--- config.mk ---
export PLATFORM = ihp-sg13g2
export DESIGN_NAME = segment_scan_ctrl
export DESIGN_NICKNAME = d
export VERILOG_FILES = /design/src/rtl/segment_pkg.sv /design/src/rtl/segment_scan_ctrl_bin2bcd.sv /design/src/rtl/segment_scan_ctrl.sv
export SDC_FILE = /design/constraint.sdc
export NUM_CORES = 1
export LEC_CHECK = 0
export ABC_AREA = 1
export BUFFER_PORTS_ARGS = -buffer_cell sg13g2_buf_2
export CAP_MARGIN = 15
export CORE_MARGIN = 20
export CORE_UTILIZATION = 55
export DETAILED_ROUTE_END_ITERATION = 8
export GPL_TIMING_DRIVEN = 0
export PLACE_DENSITY_LB_ADDON = 0.15
export REMOVE_ABC_BUFFERS = 1
export SLEW_MARGIN = 20
export SYNTH_ARGS = -nofsm -noshare
export SYNTH_HDL_FRONTEND = slang
export SYNTH_SLANG_ARGS = --single-unit
--- constraint.sdc ---
create_clock -name clk_in -period 3.3 [get_ports clk_in]
set_clock_uncertainty 0.15 [all_clocks]
set_input_delay 0.495 -clock clk_in [delete_from_list [all_inputs] [get_ports clk_in]]
set_output_delay 0.495 -clock clk_in [all_outputs]
set_load 0.02 [all_outputs]
--- src/rtl/segment_pkg.sv ---
// segment_pkg: shared definitions for the segment scan controller.
//   - SEG_DASH / SEG_BLANK segment patterns (a..g in bits 0..6)
//   - FSM state encodings IDLE / CONV / LOAD
//   - seg_font(): 4-bit nibble -> 7-segment pattern (0-9, A, b, C, d, E, F)
package segment_pkg;

    localparam logic [6:0] SEG_DASH  = 7'h40;
    localparam logic [6:0] SEG_BLANK = 7'h00;

    localparam logic [1:0] IDLE = 2'd0;
    localparam logic [1:0] CONV = 2'd1;
    localparam logic [1:0] LOAD = 2'd2;

    function automatic logic [6:0] seg_font(input logic [3:0] nibble);
        logic [6:0] pattern;
        unique case (nibble)
            4'h0: pattern = 7'h3F;
            4'h1: pattern = 7'h06;
            4'h2: pattern = 7'h5B;
            4'h3: pattern = 7'h4F;
            4'h4: pattern = 7'h66;
            4'h5: pattern = 7'h6D;
            4'h6: pattern = 7'h7D;
            4'h7: pattern = 7'h07;
            4'h8: pattern = 7'h7F;
            4'h9: pattern = 7'h6F;
            4'hA: pattern = 7'h77;
            4'hB: pattern = 7'h7C;
            4'hC: pattern = 7'h39;
            4'hD: pattern = 7'h5E;
            4'hE: pattern = 7'h79;
            4'hF: pattern = 7'h71;
        endcase
        return pattern;
    endfunction

endpackage

--- src/rtl/segment_scan_ctrl_bin2bcd.sv ---
// bin2bcd_seq: sequential double-dabble binary -> BCD converter.
// Ports:
//   clk_in, rst_in  clock, synchronous active-high reset
//   start_in        loads value_in and begins a WIDTH-step conversion
//   value_in        binary input
//   done_out        high during the final step; bcd_out is final the cycle after
//   bcd_out         DIGITS packed BCD nibbles, digit 0 in bits [3:0]
//   overflow_out    sticky: a 1 was shifted out of the top nibble
module bin2bcd_seq #(
    parameter int WIDTH  = 12,
    parameter int DIGITS = 4
) (
    input  logic                  clk_in,
    input  logic                  rst_in,
    input  logic                  start_in,
    input  logic [WIDTH-1:0]      value_in,
    output logic                  done_out,
    output logic [4*DIGITS-1:0]   bcd_out,
    output logic                  overflow_out
);

    localparam int CNT_W = $clog2(WIDTH + 1);

    logic [WIDTH-1:0]    shift_q;
    logic [4*DIGITS-1:0] bcd_q;
    logic [4*DIGITS-1:0] bcd_adj;
    logic                ovf_q;
    logic [CNT_W-1:0]    cnt_q;

    // Add-3 correction on every nibble that would exceed 9 after doubling.
    always_comb begin
        bcd_adj = bcd_q;
        for (int k = 0; k < DIGITS; k++) begin
            if (bcd_q[4*k +: 4] >= 4'd5) begin
                bcd_adj[4*k +: 4] = bcd_q[4*k +: 4] + 4'd3;
            end
        end
    end

    always_ff @(posedge clk_in) begin
        if (rst_in) begin
            shift_q <= '0;
            bcd_q   <= '0;
            ovf_q   <= 1'b0;
            cnt_q   <= '0;
        end else if (start_in) begin
            shift_q <= value_in;
            bcd_q   <= '0;
            ovf_q   <= 1'b0;
            cnt_q   <= CNT_W'(WIDTH);
        end else if (cnt_q != '0) begin
            shift_q <= shift_q << 1;
            bcd_q   <= {bcd_adj[4*DIGITS-2:0], shift_q[WIDTH-1]};
            ovf_q   <= ovf_q | bcd_adj[4*DIGITS-1];
            cnt_q   <= cnt_q - CNT_W'(1);
        end
    end

    assign done_out     = (cnt_q == CNT_W'(1));
    assign bcd_out      = bcd_q;
    assign overflow_out = ovf_q;

endmodule

--- src/rtl/segment_scan_ctrl.sv ---
// segment_scan_ctrl: time-multiplexed 7-segment display controller.
// Accepts a binary value over valid/ready, converts it to BCD (or shows raw hex) and scans
// DIGITS digits over one shared segment bus with one-hot digit selects.
// Ports:
//   clk_in, rst_in   clock, synchronous active-high reset
//   value_in         binary value; hex_mode_in / dp_in sampled alongside it
//   valid_in         input valid; ready_out high when a new value can be accepted
//   seg_out          a..g in bits 0..6, dp in bit 7
//   dig_sel_out      one-hot active digit
//   overflow_out     displayed value did not fit in DIGITS digits
// Build option: define LEADING_ZERO_BLANK_EN to blank leading zeros in decimal mode.
module segment_scan_ctrl
    import segment_pkg::*;
#(
    parameter int DIGITS         = 4,
    parameter int WIDTH          = 12,
    parameter int SCAN_DIV       = 50000,
    parameter int SEG_ACTIVE_LOW = 0
) (
    input  logic              clk_in,
    input  logic              rst_in,
    input  logic [WIDTH-1:0]  value_in,
    input  logic              hex_mode_in,
    input  logic [DIGITS-1:0] dp_in,
    input  logic              valid_in,
    output logic              ready_out,
    output logic [7:0]        seg_out,
    output logic [DIGITS-1:0] dig_sel_out,
    output logic              overflow_out
);

    localparam int PAD_W = (WIDTH > 4*DIGITS) ? WIDTH : 4*DIGITS;
    localparam int IDX_W = (DIGITS > 1) ? $clog2(DIGITS) : 1;
    localparam int PRE_W = $clog2(SCAN_DIV);

    logic [1:0]               state_q;
    logic [WIDTH-1:0]         val_q;
    logic                     hex_q;
    logic [DIGITS-1:0]        dp_cap_q;

    // Display registers, only ever written in LOAD.
    logic [DIGITS-1:0][3:0]   digit_q;
    logic [DIGITS-1:0]        blank_q;
    logic [DIGITS-1:0]        dp_q;
    logic                     ovf_q;

    logic [PRE_W-1:0]         pre_q;
    logic [IDX_W-1:0]         idx_q;
    logic [7:0]               seg_q;
    logic [DIGITS-1:0]        sel_q;

    logic                     accept;
    logic                     conv_start;
    logic                     conv_done;
    logic [4*DIGITS-1:0]      conv_bcd;
    logic                     conv_ovf;

    logic [PAD_W-1:0]         val_pad;
    logic [DIGITS-1:0][3:0]   load_digits;
    logic                     load_ovf;
    logic [DIGITS-1:0]        load_blank;
    logic [6:0]               seg_pattern;

    assign ready_out  = (state_q == IDLE);
    assign accept     = ready_out && valid_in;
    assign conv_start = accept && !hex_mode_in;

    bin2bcd_seq #(
        .WIDTH  (WIDTH),
        .DIGITS (DIGITS)
    ) u_bin2bcd (
        .clk_in       (clk_in),
        .rst_in       (rst_in),
        .start_in     (conv_start),
        .value_in     (value_in),
        .done_out     (conv_done),
        .bcd_out      (conv_bcd),
        .overflow_out (conv_ovf)
    );

    // Digits, overflow and blank mask to be copied into the display in LOAD.
    always_comb begin
        val_pad = PAD_W'(val_q);
        if (hex_q) begin
            load_digits = val_pad[4*DIGITS-1:0];
            load_ovf    = |(val_pad >> (4*DIGITS));
        end else begin
            load_digits = conv_bcd;
            load_ovf    = conv_ovf;
        end
    end

`ifdef LEADING_ZERO_BLANK_EN
    logic lead_zero;

    always_comb begin
        load_blank = '0;
        lead_zero  = !hex_q && !load_ovf;
        // Walk from the top digit down; digit 0 is never blanked.
        for (int k = DIGITS - 1; k >= 1; k--) begin
            if (lead_zero && (load_digits[k] == 4'd0)) begin
                load_blank[k] = 1'b1;
            end else begin
                lead_zero = 1'b0;
            end
        end
    end
`else
    assign load_blank = '0;
`endif

    always_ff @(posedge clk_in) begin
        if (rst_in) begin
            state_q  <= IDLE;
            val_q    <= '0;
            hex_q    <= 1'b0;
            dp_cap_q <= '0;
            digit_q  <= '0;
            blank_q  <= '0;
            dp_q     <= '0;
            ovf_q    <= 1'b0;
        end else begin
            case (state_q)
                IDLE: begin
                    if (accept) begin
                        val_q    <= value_in;
                        hex_q    <= hex_mode_in;
                        dp_cap_q <= dp_in;
                        state_q  <= hex_mode_in ? LOAD : CONV;
                    end
                end
                CONV: begin
                    // done marks the last step; the BCD result is final in LOAD.
                    if (conv_done) begin
                        state_q <= LOAD;
                    end
                end
                LOAD: begin
                    digit_q <= load_digits;
                    blank_q <= load_blank;
                    dp_q    <= dp_cap_q;
                    ovf_q   <= load_ovf;
                    state_q <= IDLE;
                end
                default: state_q <= IDLE;
            endcase
        end
    end

    always_comb begin
        if (ovf_q) begin
            seg_pattern = SEG_DASH;
        end else if (blank_q[idx_q]) begin
            seg_pattern = SEG_BLANK;
        end else begin
            seg_pattern = seg_font(digit_q[idx_q]);
        end
    end

    // Free-running scan, independent of the conversion FSM.
    always_ff @(posedge clk_in) begin
        if (rst_in) begin
            pre_q <= '0;
            idx_q <= '0;
            seg_q <= '0;
            sel_q <= '0;
        end else begin
            if (pre_q == PRE_W'(SCAN_DIV - 1)) begin
                pre_q <= '0;
                idx_q <= (idx_q == IDX_W'(DIGITS - 1)) ? '0 : idx_q + IDX_W'(1);
            end else begin
                pre_q <= pre_q + PRE_W'(1);
            end
            seg_q <= {dp_q[idx_q], seg_pattern};
            sel_q <= DIGITS'(1) << idx_q;
        end
    end

    // Polarity applied after the registers so reset reads as all-off at the pins.
    assign seg_out      = (SEG_ACTIVE_LOW != 0) ? ~seg_q : seg_q;
    assign dig_sel_out  = (SEG_ACTIVE_LOW != 0) ? ~sel_q : sel_q;
    assign overflow_out = ovf_q;

endmodule
--- ihp-sg13g2_excerpts/config.mk ---
# Excerpt of ihp-sg13g2/config.mk
# A value set with ?= is a default, which the design's own settings replace.
export DONT_USE_CELLS += \
sg13g2_lgcp_1 \
sg13g2_sighold \
sg13g2_slgcp_1 \
sg13g2_dfrbp_2
export IO_PLACER_V ?= Metal2
export IO_PLACER_H ?= Metal3
export MIN_ROUTING_LAYER    ?= Metal2
export MAX_ROUTING_LAYER    ?= Metal5
--- ihp-sg13g2_excerpts/tech.lef ---
# Excerpt of ihp-sg13g2/lef/sg13g2_tech.lef
LAYER Metal1
  TYPE ROUTING ;
  DIRECTION HORIZONTAL ;
  PITCH 0.42 ;
  WIDTH 0.16 ;
END Metal1
LAYER Metal2
  TYPE ROUTING ;
  DIRECTION VERTICAL ;
  PITCH 0.48 ;
  WIDTH 0.20 ;
END Metal2
LAYER Metal3
  TYPE ROUTING ;
  DIRECTION HORIZONTAL ;
  PITCH 0.42 ;
  WIDTH 0.20 ;
END Metal3
LAYER Metal4
  TYPE ROUTING ;
  DIRECTION VERTICAL ;
  PITCH 0.48 ;
  WIDTH 0.20 ;
END Metal4
LAYER Metal5
  TYPE ROUTING ;
  DIRECTION HORIZONTAL ;
  PITCH 0.42 ;
  WIDTH 0.20 ;
END Metal5
# Excerpt of ihp-sg13g2/lef/sg13g2_stdcell.lef
SITE CoreSite
  CLASS CORE ;
  SIZE 0.48 BY 3.78 ;
END CoreSite
--- ihp-sg13g2_excerpts/setRC.tcl ---
# Excerpt of ihp-sg13g2/setRC.tcl
# kohm/um and pF/um, for estimates until the routed wires are extracted.
set_layer_rc -layer Metal2 -resistance 2.53519E-03 -capacitance 1.69121E-04
set_layer_rc -layer Metal3 -resistance 1.54329E-03 -capacitance 1.82832E-04
set_layer_rc -layer Metal4 -resistance 6.31424E-04 -capacitance 1.66454E-04
set_layer_rc -layer Metal5 -resistance 6.84051E-04 -capacitance 8.57431E-05
set_wire_rc -signal -resistance 2.07259E-03 -capacitance 1.73072E-04
set_wire_rc -clock -resistance 2.48603E-03 -capacitance 1.44812E-04
--- ihp-sg13g2_excerpts/cells.lib ---
/* Excerpt of the cell library that the flow read, with its values unchanged. It holds, for a
   selection of cell families, the type with the most total area after synthesis of the first run.
   It also covers part of the worst setup path after synthesis of the first run. Delay tables are
   given for some arcs of that path, cut to the rows and columns near its slews and loads. Of an
   arc's conditions, only those that set its delay on the path are kept. Other cells, attributes and
   tables are omitted. */
/* ihp-sg13g2/lib/sg13g2_stdcell_typ_1p20V_25C.lib */
library (sg13g2_stdcell_typ_1p20V_25C) {
  delay_model : table_lookup;
  capacitive_load_unit (1,pf);
  leakage_power_unit : "1pW";
  time_unit : "1ns";
  voltage_unit : "1V";
  nom_temperature : 25;
  nom_voltage : 1.2;
  operating_conditions (sg13g2_stdcell_typ_1p20V_25C) {
    process : 1;
    temperature : 25;
    voltage : 1.2;
  }
  lu_table_template (TIMING_DELAY_7x7ds1) {
    variable_1 : input_net_transition;
    variable_2 : total_output_net_capacitance;
  }
  cell (sg13g2_a21oi_1) {
    area : 9.072;
    cell_leakage_power : 114.477;
    pin (Y) {
      direction : "output";
      function : "!((A1*A2)+B1)";
      timing () {
        related_pin : "B1";
        timing_sense : negative_unate;
        timing_type : combinational;
        when : "(A1 * !A2)";
        cell_fall (TIMING_DELAY_7x7ds1) {
          index_1 ("0.0186, 0.0966");
          index_2 ("0.001, 0.0234, 0.039");
          values ( \
            "0.0222611, 0.0743531, 0.10908", \
            "0.0440485, 0.120523, 0.158282" \
          );
        }
      }
    }
    pin (A1) {
      direction : "input";
      capacitance : 0.00301392;
    }
    pin (A2) {
      direction : "input";
      capacitance : 0.00304949;
    }
    pin (B1) {
      direction : "input";
      capacitance : 0.00287829;
    }
  }
  cell (sg13g2_buf_1) {
    area : 7.2576;
    pin (X) {
      direction : "output";
      function : "A";
      timing () {
        related_pin : "A";
        timing_sense : positive_unate;
        timing_type : combinational;
        cell_fall (TIMING_DELAY_7x7ds1) {
          index_1 ("0.0186, 0.0966");
          index_2 ("0.001, 0.0234, 0.039");
          values ( \
            "0.0526983, 0.107891, 0.142774", \
            "0.0854813, 0.142136, 0.177085" \
          );
        }
      }
    }
    pin (A) {
      direction : "input";
      capacitance : 0.00226339;
    }
  }
  cell (sg13g2_dfrbpq_1) {
    area : 48.9888;
    cell_leakage_power : 510.516;
    pin (Q) {
      direction : "output";
      function : "IQ";
    }
    pin (CLK) {
      direction : "input";
      capacitance : 0.00276968;
    }
    pin (D) {
      direction : "input";
      capacitance : 0.00141962;
    }
    pin (RESET_B) {
      direction : "input";
      capacitance : 0.00508666;
    }
    ff (IQ,IQN) {
      clear : "RESET_B'";
      clocked_on : "CLK";
      next_state : "D";
    }
  }
  cell (sg13g2_nand2_1) {
    area : 7.2576;
    pin (Y) {
      direction : "output";
      function : "!(A*B)";
      timing () {
        related_pin : "B";
        timing_sense : negative_unate;
        timing_type : combinational;
        cell_fall (TIMING_DELAY_7x7ds1) {
          index_1 ("0.0186, 0.0966, 0.174");
          index_2 ("0.001, 0.0234, 0.039");
          values ( \
            "0.0350609, 0.128175, 0.191859", \
            "0.0596944, 0.16506, 0.229528", \
            "0.0739712, 0.196359, 0.264002" \
          );
        }
      }
    }
    pin (A) {
      direction : "input";
      capacitance : 0.00288593;
    }
    pin (B) {
      direction : "input";
      capacitance : 0.00297812;
    }
  }
  cell (sg13g2_nor2_1) {
    area : 7.2576;
    cell_leakage_power : 82.9235;
    pin (Y) {
      direction : "output";
      function : "!(A+B)";
      timing () {
        related_pin : "B";
        timing_sense : negative_unate;
        timing_type : combinational;
        cell_rise (TIMING_DELAY_7x7ds1) {
          index_1 ("0.0186, 0.0966");
          index_2 ("0.001, 0.0234, 0.039");
          values ( \
            "0.0354437, 0.167884, 0.257977", \
            "0.0583183, 0.203188, 0.293381" \
          );
        }
        cell_fall (TIMING_DELAY_7x7ds1) {
          index_1 ("0.0966, 0.174, 0.3294, 0.6408");
          index_2 ("0.001, 0.0234");
          values ( \
            "0.0431965, 0.119781", \
            "0.0545436, 0.154157", \
            "0.0688692, 0.205559", \
            "0.0873237, 0.280785" \
          );
        }
      }
    }
    pin (A) {
      direction : "input";
      capacitance : 0.00304068;
    }
    pin (B) {
      direction : "input";
      capacitance : 0.00291906;
    }
  }
  cell (sg13g2_o21ai_1) {
    area : 9.072;
    cell_leakage_power : 126.64;
    pin (Y) {
      direction : "output";
      function : "!((A1+A2)*B1)";
      timing () {
        related_pin : "B1";
        timing_sense : negative_unate;
        timing_type : combinational;
        when : "(!A1 * A2)";
        cell_rise (TIMING_DELAY_7x7ds1) {
          index_1 ("0.0966, 0.174");
          index_2 ("0.001, 0.0234");
          values ( \
            "0.049992, 0.147256", \
            "0.0625123, 0.18345" \
          );
        }
      }
    }
    pin (A1) {
      direction : "input";
      capacitance : 0.00337155;
    }
    pin (A2) {
      direction : "input";
      capacitance : 0.0033406;
    }
    pin (B1) {
      direction : "input";
      capacitance : 0.00320963;
    }
  }
}
Cells and area after synthesis of the first run, for the excerpt's cell types.
Instances and area: dfrbpq_1 (number 103, area of all instances 5045.8 um^2); a21oi_1 (number 91, area of all instances 825.6 um^2); o21ai_1 (number 53, area of all instances 480.8 um^2); nor2_1 (number 63, area of all instances 457.2 um^2); nand2_1 (number 44, area of all instances 319.3 um^2); buf_1 (number 26, area of all instances 188.7 um^2); other types (20) (number 170, area of all instances 1480.1 um^2); total (number 550, area of all instances 8797.6 um^2).

Cell delays on the worst setup path before layout of the first run. Ideal clock, no wire load.

Path kind: input port to flip-flop. Arrival at the input port: 0.4950 ns.

Arcs: nand2_1 (arc B->Y, edges rise->fall, input slew 0.0000 ns, load capacitance 0.0022 pF, cell delay 0.0342 ns); buf_1 (arc A->X, edges fall->fall, input slew 0.0601 ns, load capacitance 0.0158 pF, cell delay 0.1073 ns); nor2_1 (arc B->Y, edges fall->rise, input slew 0.0584 ns, load capacitance 0.0235 pF, cell delay 0.1865 ns); nor2_1 (arc B->Y, edges rise->fall, input slew 0.2092 ns, load capacitance 0.0141 pF, cell delay 0.1211 ns); buf_1 (arc A->X, edges fall->fall, input slew 0.0866 ns, load capacitance 0.0312 pF, cell delay 0.1552 ns); o21ai_1 (arc B1->Y, edges fall->rise, input slew 0.1034 ns, load capacitance 0.0030 pF, cell delay 0.0597 ns); a21oi_1 (arc B1->Y, edges rise->fall, input slew 0.0781 ns, load capacitance 0.0014 pF, cell delay 0.0402 ns).

Arrival: 1.1992 ns. Data required time: 3.0215 ns. Setup slack: 1.8222 ns.

==> metrics.yaml, run 1 <==
cts.reportedPaths.clkPinSlew_ns: 0.04
remaining_drc_errors: 0
grt_antenna_before_repair: 0
worst_path_largest_cell_delay_ns: 0.21
ys_seq_area_share_pct: 57.4
fin_crit_sh_pct: 74.3
critical_path.max_fanout: 8
cts_setup_buffers: 0
maxCapViolCount: 0
cts_num_sinks: 103
gp_congestion: 0.514
synthesis.instances: 550
sequential_cell_area_sq_mm: 0.00505
placed_cells: 703
final_nets: 742
crit_arrival_ns: 2.51
netlist.top_cell.by_area: "sg13g2_dfrbpq_1"
wl_per_cell_um: 20.6
die_w_um: 166
synth_cell_type_count: 26
failed_checks: "fanout limit"
grt_setup_unrepaired: "false"
maxSlewHeadroom_pct: 91.7
htree_levels: 4
track_usage_pct: 7.47
cts_tree: "done"
grt-ovfl-total: 0
ys_seq_elements: 103
dpl.hpwl_mm: 12.0
synth_top_cell_area_share_pct: 57.4
stdcell_area_sq_mm: 0.0104
maxSlewViolCount: 0
syn_area_sq_mm: 0.00880
finish.cell_count_without_fillers: 729
place_area_sq_mm: 0.00996
clock_latency_ns: 0.33
report.power.total_w: 0.00290
cts_resized: 0
outcome: "finished, violations left"
final_period_minus_worst_setup_slack_ns: 2.45
cts.hold.buffers_added: 0
vias: 4128
leakage_nw: 351
std_cell_core_area_sq_mm: 0.0153
fillers: 753
boundaryPins: 34
cp-start-kind: "flop"
hold_vio_cnt_final: 0
maximum_clock_rate_mhz: 408
route.antenna.remaining_nets: 0
fp.dieArea_sq_mm: 0.0277
via_count_of_the_first_global_routing_pass: 4103
worstSetupPathType: "reg2reg"
cts_buffer_depth: 2
flow.area_growth_from_synthesis_pct: 18.3
power_density_mw_per_mm2: 278
global_route_wire_length_before_repair_mm: 24.7
vdd.ir_drop.worst_uv: 5090
floorplan.initialDensity_pct: 57.6
port_buffers: 33
synthTopCellsByArea: "sg13g2_dfrbpq_1, sg13g2_a21oi_1, sg13g2_o21ai_1"
syn_area_per_cell_sq_um: 16.0
grt_start_max_net_pins: 17
diodes: 0
hp-class: "reg2reg"
critical-path-slowest-cell: "sg13g2_buf_1"
avgViaCountPerCell: 5.66
worst_setup_end_kind: "flop"
postRouteWirelength_mm: 15.0
drv_fanout: 1
critical_path.cell_chain: "nor2_1, nand2_1, buf_1, buf_1, buf_1, nor2_1, buf_1, buf_1, inv_1, buf_1, and3_1, a21oi_1, a21oi_1"
crit_top_cell: "sg13g2_buf_1"
dr.first_iter.drc_count: 217
clock_tree.root_cell: "sg13g2_buf_4"
area_of_the_multi_input_gates_sq_mm: 0.00318
die_height_um: 166
fin_setup_tns_ns: 0
cts_buffers: 17
worstMarginPinSlew_ns: 0.208
drt_pre_antenna_iters: 5
synth_warnings: 1
timing.critical_path.required_ns: 3.36
well_tap_count: 0
placement_rows: 32
synth_ff_type: "sg13g2_dfrbpq_1"
share_of_layout_cells_above_drive_strength_1_pct: 7.82
setup_viol: 0
==> cell families (layout without fill, tap and decap cells) <==
group | Yosys count | count (layout) | synth area share [%]
AO/OA/AOI/OAI | 174 | 174 | 19.2
buffers and inverters | 94 | 171 | 6.43
XOR/XNOR | 4 | 4 | 0.660
AND/OR/NAND/NOR | 174 | 174 | 16.3
flip-flops | 103 | 103 | 57.4
other | 1 | 103 | 0.0825
==> through the flow <==
| step | util, % | setup WS [ns] | hold WS [ns] |
|---|---|---|---|
| after floorplan | - | 0.957 | 0.108 |
| after global placement | 63.1 | 0.101 | 0.121 |
| after detailed placement | 65.3 | 0.638 | 0.130 |
| after CTS | 68.1 | 0.851 | 0.141 |
| after global routing | 68.1 | 0.654 | 0.156 |
| final | 68.1 | 0.849 | 0.141 |
==> area by class of cell <==
cell class | instances | area share [%]
flip-flops and latches | 103 | 48.5
multi-input cells | 352 | 30.5
tie cells | 103 | 7.18
repair buffers | 79 | 6.09
clock buffers | 17 | 3.77
inverters | 66 | 3.45
clock inverters | 9 | 0.471
==> layout by cell type, fill, tap and decap left out, drive strengths merged, types with 5 or more instances in the layout <==
cell      n
tiehi   103
a221oi   14
dfrbpq  103
nand2    47
nor2     63
inv      75
nand3    11
buf      96
nor3     29
nand2b    5
a21oi    91
nor2b    12
a22oi    12
o21ai    53
==> flip-flops by register name, summed over array words and instances (netlist names), 8 cells and up <==
| signal | flops |
|---|---|
| u_bin2bcd.shift_q | 12 |
| pre_q | 16 |
| val_q | 12 |
| seg_out | 8 |
| u_bin2bcd.bcd_out | 16 |
| digit_q | 16 |
==> power by group <==
group          switching (W)  total (W)  internal [W]
clock network       0.000295   0.000669      0.000374
registers          0.0000558    0.00189       0.00184
logic               0.000219   0.000332      0.000113
total               0.000569    0.00290       0.00233
==> Yosys cell counts, types with 4 or more instances <==
library cell     number
sg13g2_a21o_1         4
sg13g2_a22oi_1       12
sg13g2_nor3_1        26
sg13g2_a21oi_1       91
sg13g2_nor2_1        63
sg13g2_dfrbpq_1     103
sg13g2_nor2b_1       11
sg13g2_nand3_1       11
sg13g2_nand2b_1       5
sg13g2_inv_1         66
sg13g2_nand2_1       44
sg13g2_a221oi_1      14
sg13g2_buf_1         26
sg13g2_o21ai_1       53
==> critical path, delay by kind of cell, from the launching register on <==
kind            cells  cell delay [ns]
buf+inv             7             1.25
compound gates      2             0.15
simple gates        4             0.57
flops               1             0.20
==> worst paths after layout <==
kind | start | endpoint | slack (ns) | depth (start not counted)
max reg2reg | state_q[1]$_SDFFE_PP0P_ | u_bin2bcd.shift_q[11]$_SDFFE_PP0P_ | 0.85 | 13
min reg2reg | val_q[10]$_SDFFE_PP0P_ | val_q[10]$_SDFFE_PP0P_ | 0.14 | 2
min | val_q[10]$_SDFFE_PP0P_ | val_q[10]$_SDFFE_PP0P_ | 0.14 | 2
max | state_q[1]$_SDFFE_PP0P_ | u_bin2bcd.shift_q[11]$_SDFFE_PP0P_ | 0.85 | 13
==> per-layer routing <==
metal | track usage [%] | wire length [um] | vias up
Metal1 | - | - | 2184
Metal2 | 19.3 | 8020 | 1830
Metal3 | 11.3 | 6460 | 114
Metal4 | 0.259 | 558 | 0
Metal5 | 0 | 0 | -
(Power assumes the default switching activity.)
==> inputs of run 2 (changes only) <==
- clock period: 3.3 -> 2.55 ns (I/O delays scaled with it)
==> metrics.yaml, run 2 (synthesis gave the netlist of run 1 again) <==
outcome: "finished, violations left"
failed_checks: "fanout limit"
report.power.total_w: 0.00375
vias: 4117
worstMarginPinSlew_ns: 0.212
grt_setup_unrepaired: "false"
leakage_nw: 350
htree_levels: 4
diodes: 0
cp_top_family: "buffers and inverters"
worst_setup_end_kind: "flop"
dr.first_iter.drc_count: 209
power_density_mw_per_mm2: 360
drv_fanout: 1
stdcell_area_sq_mm: 0.0104
gp_congestion: 0.514
final_core_utilization_pct: 68.2
drt_pre_antenna_iters: 4
worstSetupPathType: "reg2reg"
wl_metal3_mm: 6.44
cts_setup_buffers: 0
layout.cells.most_common_list: "sg13g2_dfrbpq_1, sg13g2_tiehi, sg13g2_a21oi_1, sg13g2_inv_1, sg13g2_nor2_1"
remaining_drc_errors: 0
area_of_the_multi_input_gates_sq_mm: 0.00318
route.antenna.remaining_nets: 0
fp.dieArea_sq_mm: 0.0277
dpl.hpwl_mm: 12.0
fillers: 754
cts_resized: 0
wl_per_cell_um: 20.6
boundaryPins: 34
finish.cell_count_without_fillers: 729
fin_setup_tns_ns: 0
hold_vio_cnt_final: 0
maxSlewViolCount: 0
vdd.ir_drop.worst_uv: 6590
global_route_wire_length_before_repair_mm: 24.7
sequential_cell_area_sq_mm: 0.00505
fin_crit_sh_pct: 92.7
critical_path.max_fanout: 8
maxSlewHeadroom_pct: 91.5
postRouteWirelength_mm: 15.0
placement_rows: 32
cts_num_sinks: 103
place_area_sq_mm: 0.00996
critical-path-slowest-cell: "sg13g2_dfrbpq_1"
port_buffers: 33
timing.critical_path.required_ns: 2.61
top_metal_used: "Metal4"
cts_buffer_depth: 2
critical_path.cell_chain: "nor2_1, nand2_2, buf_1, buf_1, buf_1, nor2_1, buf_2, buf_1, inv_1, buf_1, and3_1, a21oi_1, a21oi_1"
clock_tree.root_cell: "sg13g2_buf_4"
die_w_um: 166
grt_start_max_net_pins: 17
placed_cells: 703
final_period_minus_worst_setup_slack_ns: 2.36
cts.hold.buffers_added: 0
flow.area_growth_from_synthesis_pct: 18.4
cts_tree: "done"
cts_buffers: 17
critical_path_buf_inv_count: 7
floorplan.initialDensity_pct: 57.6
wl_metal4_um: 586
std_cell_core_area_sq_mm: 0.0153
clock_latency_ns: 0.33
route.layer.metal2.wl_mm: 7.98
setup_viol: 0
die_height_um: 166
worst_path_largest_cell_delay_ns: 0.20
cp-start-kind: "flop"
well_tap_count: 0
via_count_of_the_first_global_routing_pass: 4103
share_of_layout_cells_above_drive_strength_1_pct: 8.23
hp-class: "in2reg"
track_usage_pct: 7.47
grt-ovfl-total: 0
crit_top_cell: "sg13g2_buf_1"
crit_arrival_ns: 2.42
grt_antenna_before_repair: 0
maxCapViolCount: 0
maximum_clock_rate_mhz: 423
avgViaCountPerCell: 5.65
final_nets: 742
cts.reportedPaths.clkPinSlew_ns: 0.04
## run 2: through the flow
stage | setup WS, ns | hold WS, ns
finish | 0.187 | 0.102
global route | 0.00619 | 0.0732
CTS | 0.101 | 0.0910
detailed placement | 0.000301 | 0.130
global placement | -0.537 | 0.121
floorplan | 0.215 | 0.108
## run 2: cell type report
class                   instances  share of cell area [%]
flip-flops and latches        103                    48.5
multi-input cells             352                    30.6
tie cells                     103                    7.18
repair buffers                 79                    6.12
clock buffers                  17                    3.76
inverters                      66                    3.45
clock inverters                 9                   0.470
## run 2: final timing paths
check                                        to  slack (ns)  depth (start not counted)                    start
max reg2reg  u_bin2bcd.shift_q[11]$_SDFFE_PP0P_        0.19                         13  state_q[1]$_SDFFE_PP0P_
max          u_bin2bcd.shift_q[11]$_SDFFE_PP0P_        0.19                         13  state_q[1]$_SDFFE_PP0P_
min                       val_q[0]$_SDFFE_PP0P_        0.10                          3              value_in[0]
min reg2reg              val_q[10]$_SDFFE_PP0P_        0.14                          2   val_q[10]$_SDFFE_PP0P_
## run 2: tightest hold or removal path, stage by stage
cell and delay [ns]:
sg13g2_buf_2 0.06, sg13g2_nand3_1 0.04, sg13g2_a21oi_1 0.06
## run 2: layer usage
layer / track usage [%] / up-vias
Metal1: - / 2185
Metal2: 19.3 / 1823
Metal3: 11.3 / 109
Metal4: 0.259 / 0
Metal5: 0 / -
## run 2: where the power goes
part / internal, W / switching (W) / total [W]
combinational: 0.000148 / 0.000284 / 0.000432
clock: 0.000484 / 0.000378 / 0.000862
sequential: 0.00238 / 0.0000721 / 0.00245
total: 0.00301 / 0.000734 / 0.00375
==> inputs of run 3 (changes only) <==
- ABC_AREA: 1 -> default
- CTS_BUF_LIST: default -> sg13g2_buf_4
==> metrics.yaml, run 3 <==
grt-ovfl-total: 0
fillers: 864
flow.area_growth_from_synthesis_pct: 12.3
syn_area_sq_mm: 0.00944
critical-path-slowest-cell: "sg13g2_mux4_1"
synth_most_common_cell: "sg13g2_dfrbpq_1"
clock_latency_ns: 0.30
final_nets: 742
final_core_utilization_pct: 65.1
layout.cells.most_common_list: "sg13g2_dfrbpq_1, sg13g2_tiehi, sg13g2_nand2_1, sg13g2_nor2_1, sg13g2_a21oi_1"
worstMarginPinSlew_ns: 0.414
cts_setup_buffers: 0
cts.hold.buffers_added: 0
drt_pre_antenna_iters: 5
critical_path_buf_inv_count: 2
cts.reportedPaths.clkPinSlew_ns: 0.05
maxSlewViolCount: 0
critical_path.max_fanout: 8
synthTopCellsByArea: "sg13g2_dfrbpq_1, sg13g2_nand2_1, sg13g2_nor2_1"
cts_tree: "done"
floorplan.initialDensity_pct: 58.0
well_tap_count: 0
critical_path.cell_chain: "buf_1, mux4_1, buf_1, nor2b_1, a21o_1, a221oi_1"
synth_top_cell_area_share_pct: 53.4
holdPathStages: 3
ys_seq_elements: 103
worst_setup_end_kind: "flop"
cts_resized: 0
synth_warnings: 1
synth_ff_type: "sg13g2_dfrbpq_1"
clock_tree.root_cell: "sg13g2_buf_4"
cts_num_sinks: 103
dpl.hpwl_mm: 12.0
global_route_wire_length_before_repair_mm: 24.9
dr.first_iter.drc_count: 170
ys_seq_area_share_pct: 53.4
boundaryPins: 34
fin_crit_sh_pct: 66.9
synth_common_cells: "sg13g2_dfrbpq_1, sg13g2_nand2_1, sg13g2_nor2_1"
cp_top_family: "buffers and inverters"
stdcell_area_sq_mm: 0.0106
die_w_um: 171
std_cell_core_area_sq_mm: 0.0163
failed_checks: "fanout limit"
wl_per_cell_um: 21.3
maxSlewHeadroom_pct: 83.5
outcome: "finished, violations left"
worstSetupPathType: "reg2reg"
syn_area_per_cell_sq_um: 16.6
setup_viol: 0
cts_buffer_depth: 2
crit_top_cell: "sg13g2_buf_1"
final_period_minus_worst_setup_slack_ns: 1.71
grt_setup_unrepaired: "false"
maxCapViolCount: 0
synthesis.instances: 568
avgViaCountPerCell: 5.71
vdd.ir_drop.worst_uv: 2700
cp-start-kind: "flop"
remaining_drc_errors: 0
crit_arrival_ns: 1.72
report.power.total_w: 0.00342
share_of_layout_cells_above_drive_strength_1_pct: 9.19
route.antenna.remaining_nets: 0
timing.critical_path.required_ns: 2.56
drv_fanout: 1
die_height_um: 171
worst_path_largest_cell_delay_ns: 0.34
hold_vio_cnt_final: 0
fin_setup_tns_ns: 0
hp-class: "in2reg"
via_count_of_the_first_global_routing_pass: 4075
postRouteWirelength_mm: 15.5
grt_start_max_net_pins: 17
place_area_sq_mm: 0.0103
track_usage_pct: 7.49
gp_congestion: 0.487
power_density_mw_per_mm2: 323
cts_buffers: 17
synth_cell_type_count: 35
grt_antenna_before_repair: 0
vias: 4159
htree_levels: 4
netlist.top_cell.by_area: "sg13g2_dfrbpq_1"
cp_num_cells: 6
port_buffers: 33
worst_hold_slack_ns: 0.0975
placement_rows: 33
leakage_nw: 388
diodes: 0
maximum_clock_rate_mhz: 586
number_of_cells_traversed_by_the_worst_register_to_register_path: 6
fp.dieArea_sq_mm: 0.0293
## run 3: changes by cell type in the layout (fill, tap and decap cells not counted), moves of 15 or more
cell,previous run,this run
sg13g2_nand3_1,11,26
sg13g2_buf_4,1,17
sg13g2_a21oi_1,91,51
sg13g2_nand2_1,43,95
sg13g2_buf_8,16,0
sg13g2_o21ai_1,53,29
sg13g2_inv_1,75,26
## run 3: routing by layer
metal,vias to the layer above,global-route usage [%],wire length (um)
Metal1,2199,-,-
Metal2,1842,19.8,8370
Metal3,112,10.9,6520
Metal4,6,0.361,624
Metal5,-,0,20
## run 3: cell families after synthesis
family | synth area share, %
AND/OR/NAND/NOR | 24.1
flip-flops | 53.4
AO/OA/AOI/OAI | 9.58
buffers and inverters | 6.49
XOR/XNOR | 3.38
multiplexers | 2.96
other | 0.0769
## run 3: cell type report
class                   count  area [sq um]  area share [%]
multi-input cells         399          3780            35.6
clock inverters             9          49.0           0.462
flip-flops and latches    103          5050            47.6
clock buffers              17           247            2.33
inverters                  17          92.5           0.872
repair buffers             81           648            6.11
tie cells                 103           748            7.05
## run 3: worst min-delay path: stages
cell            delay [ns]
sg13g2_buf_2          0.06
sg13g2_nand2_1        0.03
sg13g2_a21oi_1        0.04
## run 3: per-stage QoR
| stage | setup slack [ns] | instances |
|---|---|---|
| 2_1_floorplan | 0.866 | 622 |
| 5_1_grt | 0.729 | 729 |
| 4_1_cts | 0.821 | 729 |
| 3_3_place_gp | 0.356 | 655 |
| 6_report | 0.843 | 729 |
| 3_5_place_dp | 0.648 | 703 |
## run 3: power breakdown
| part | switching (W) | total, W | internal, W |
|---|---|---|---|
| clock | 0.000352 | 0.000607 | 0.000255 |
| sequential | 0.0000634 | 0.00239 | 0.00232 |
| combinational | 0.000281 | 0.000431 | 0.000150 |
| total | 0.000697 | 0.00342 | 0.00273 |
## run 3: path summary, 6_finish.rpt
| check | start | endpoint | slack [ns] |
|---|---|---|---|
| hold / removal | dp_in[3] | dp_cap_q[3]$_SDFFE_PP0P_ | 0.1 |
| hold reg to reg | u_bin2bcd.overflow_out$_SDFFE_PP0P_ | u_bin2bcd.overflow_out$_SDFFE_PP0P_ | 0.14 |
| setup reg to reg | idx_q[0]$_SDFFE_PP0P_ | seg_out[1]$_SDFF_PP0_ | 0.84 |
| setup / recovery | idx_q[0]$_SDFFE_PP0P_ | seg_out[1]$_SDFF_PP0_ | 0.84 |
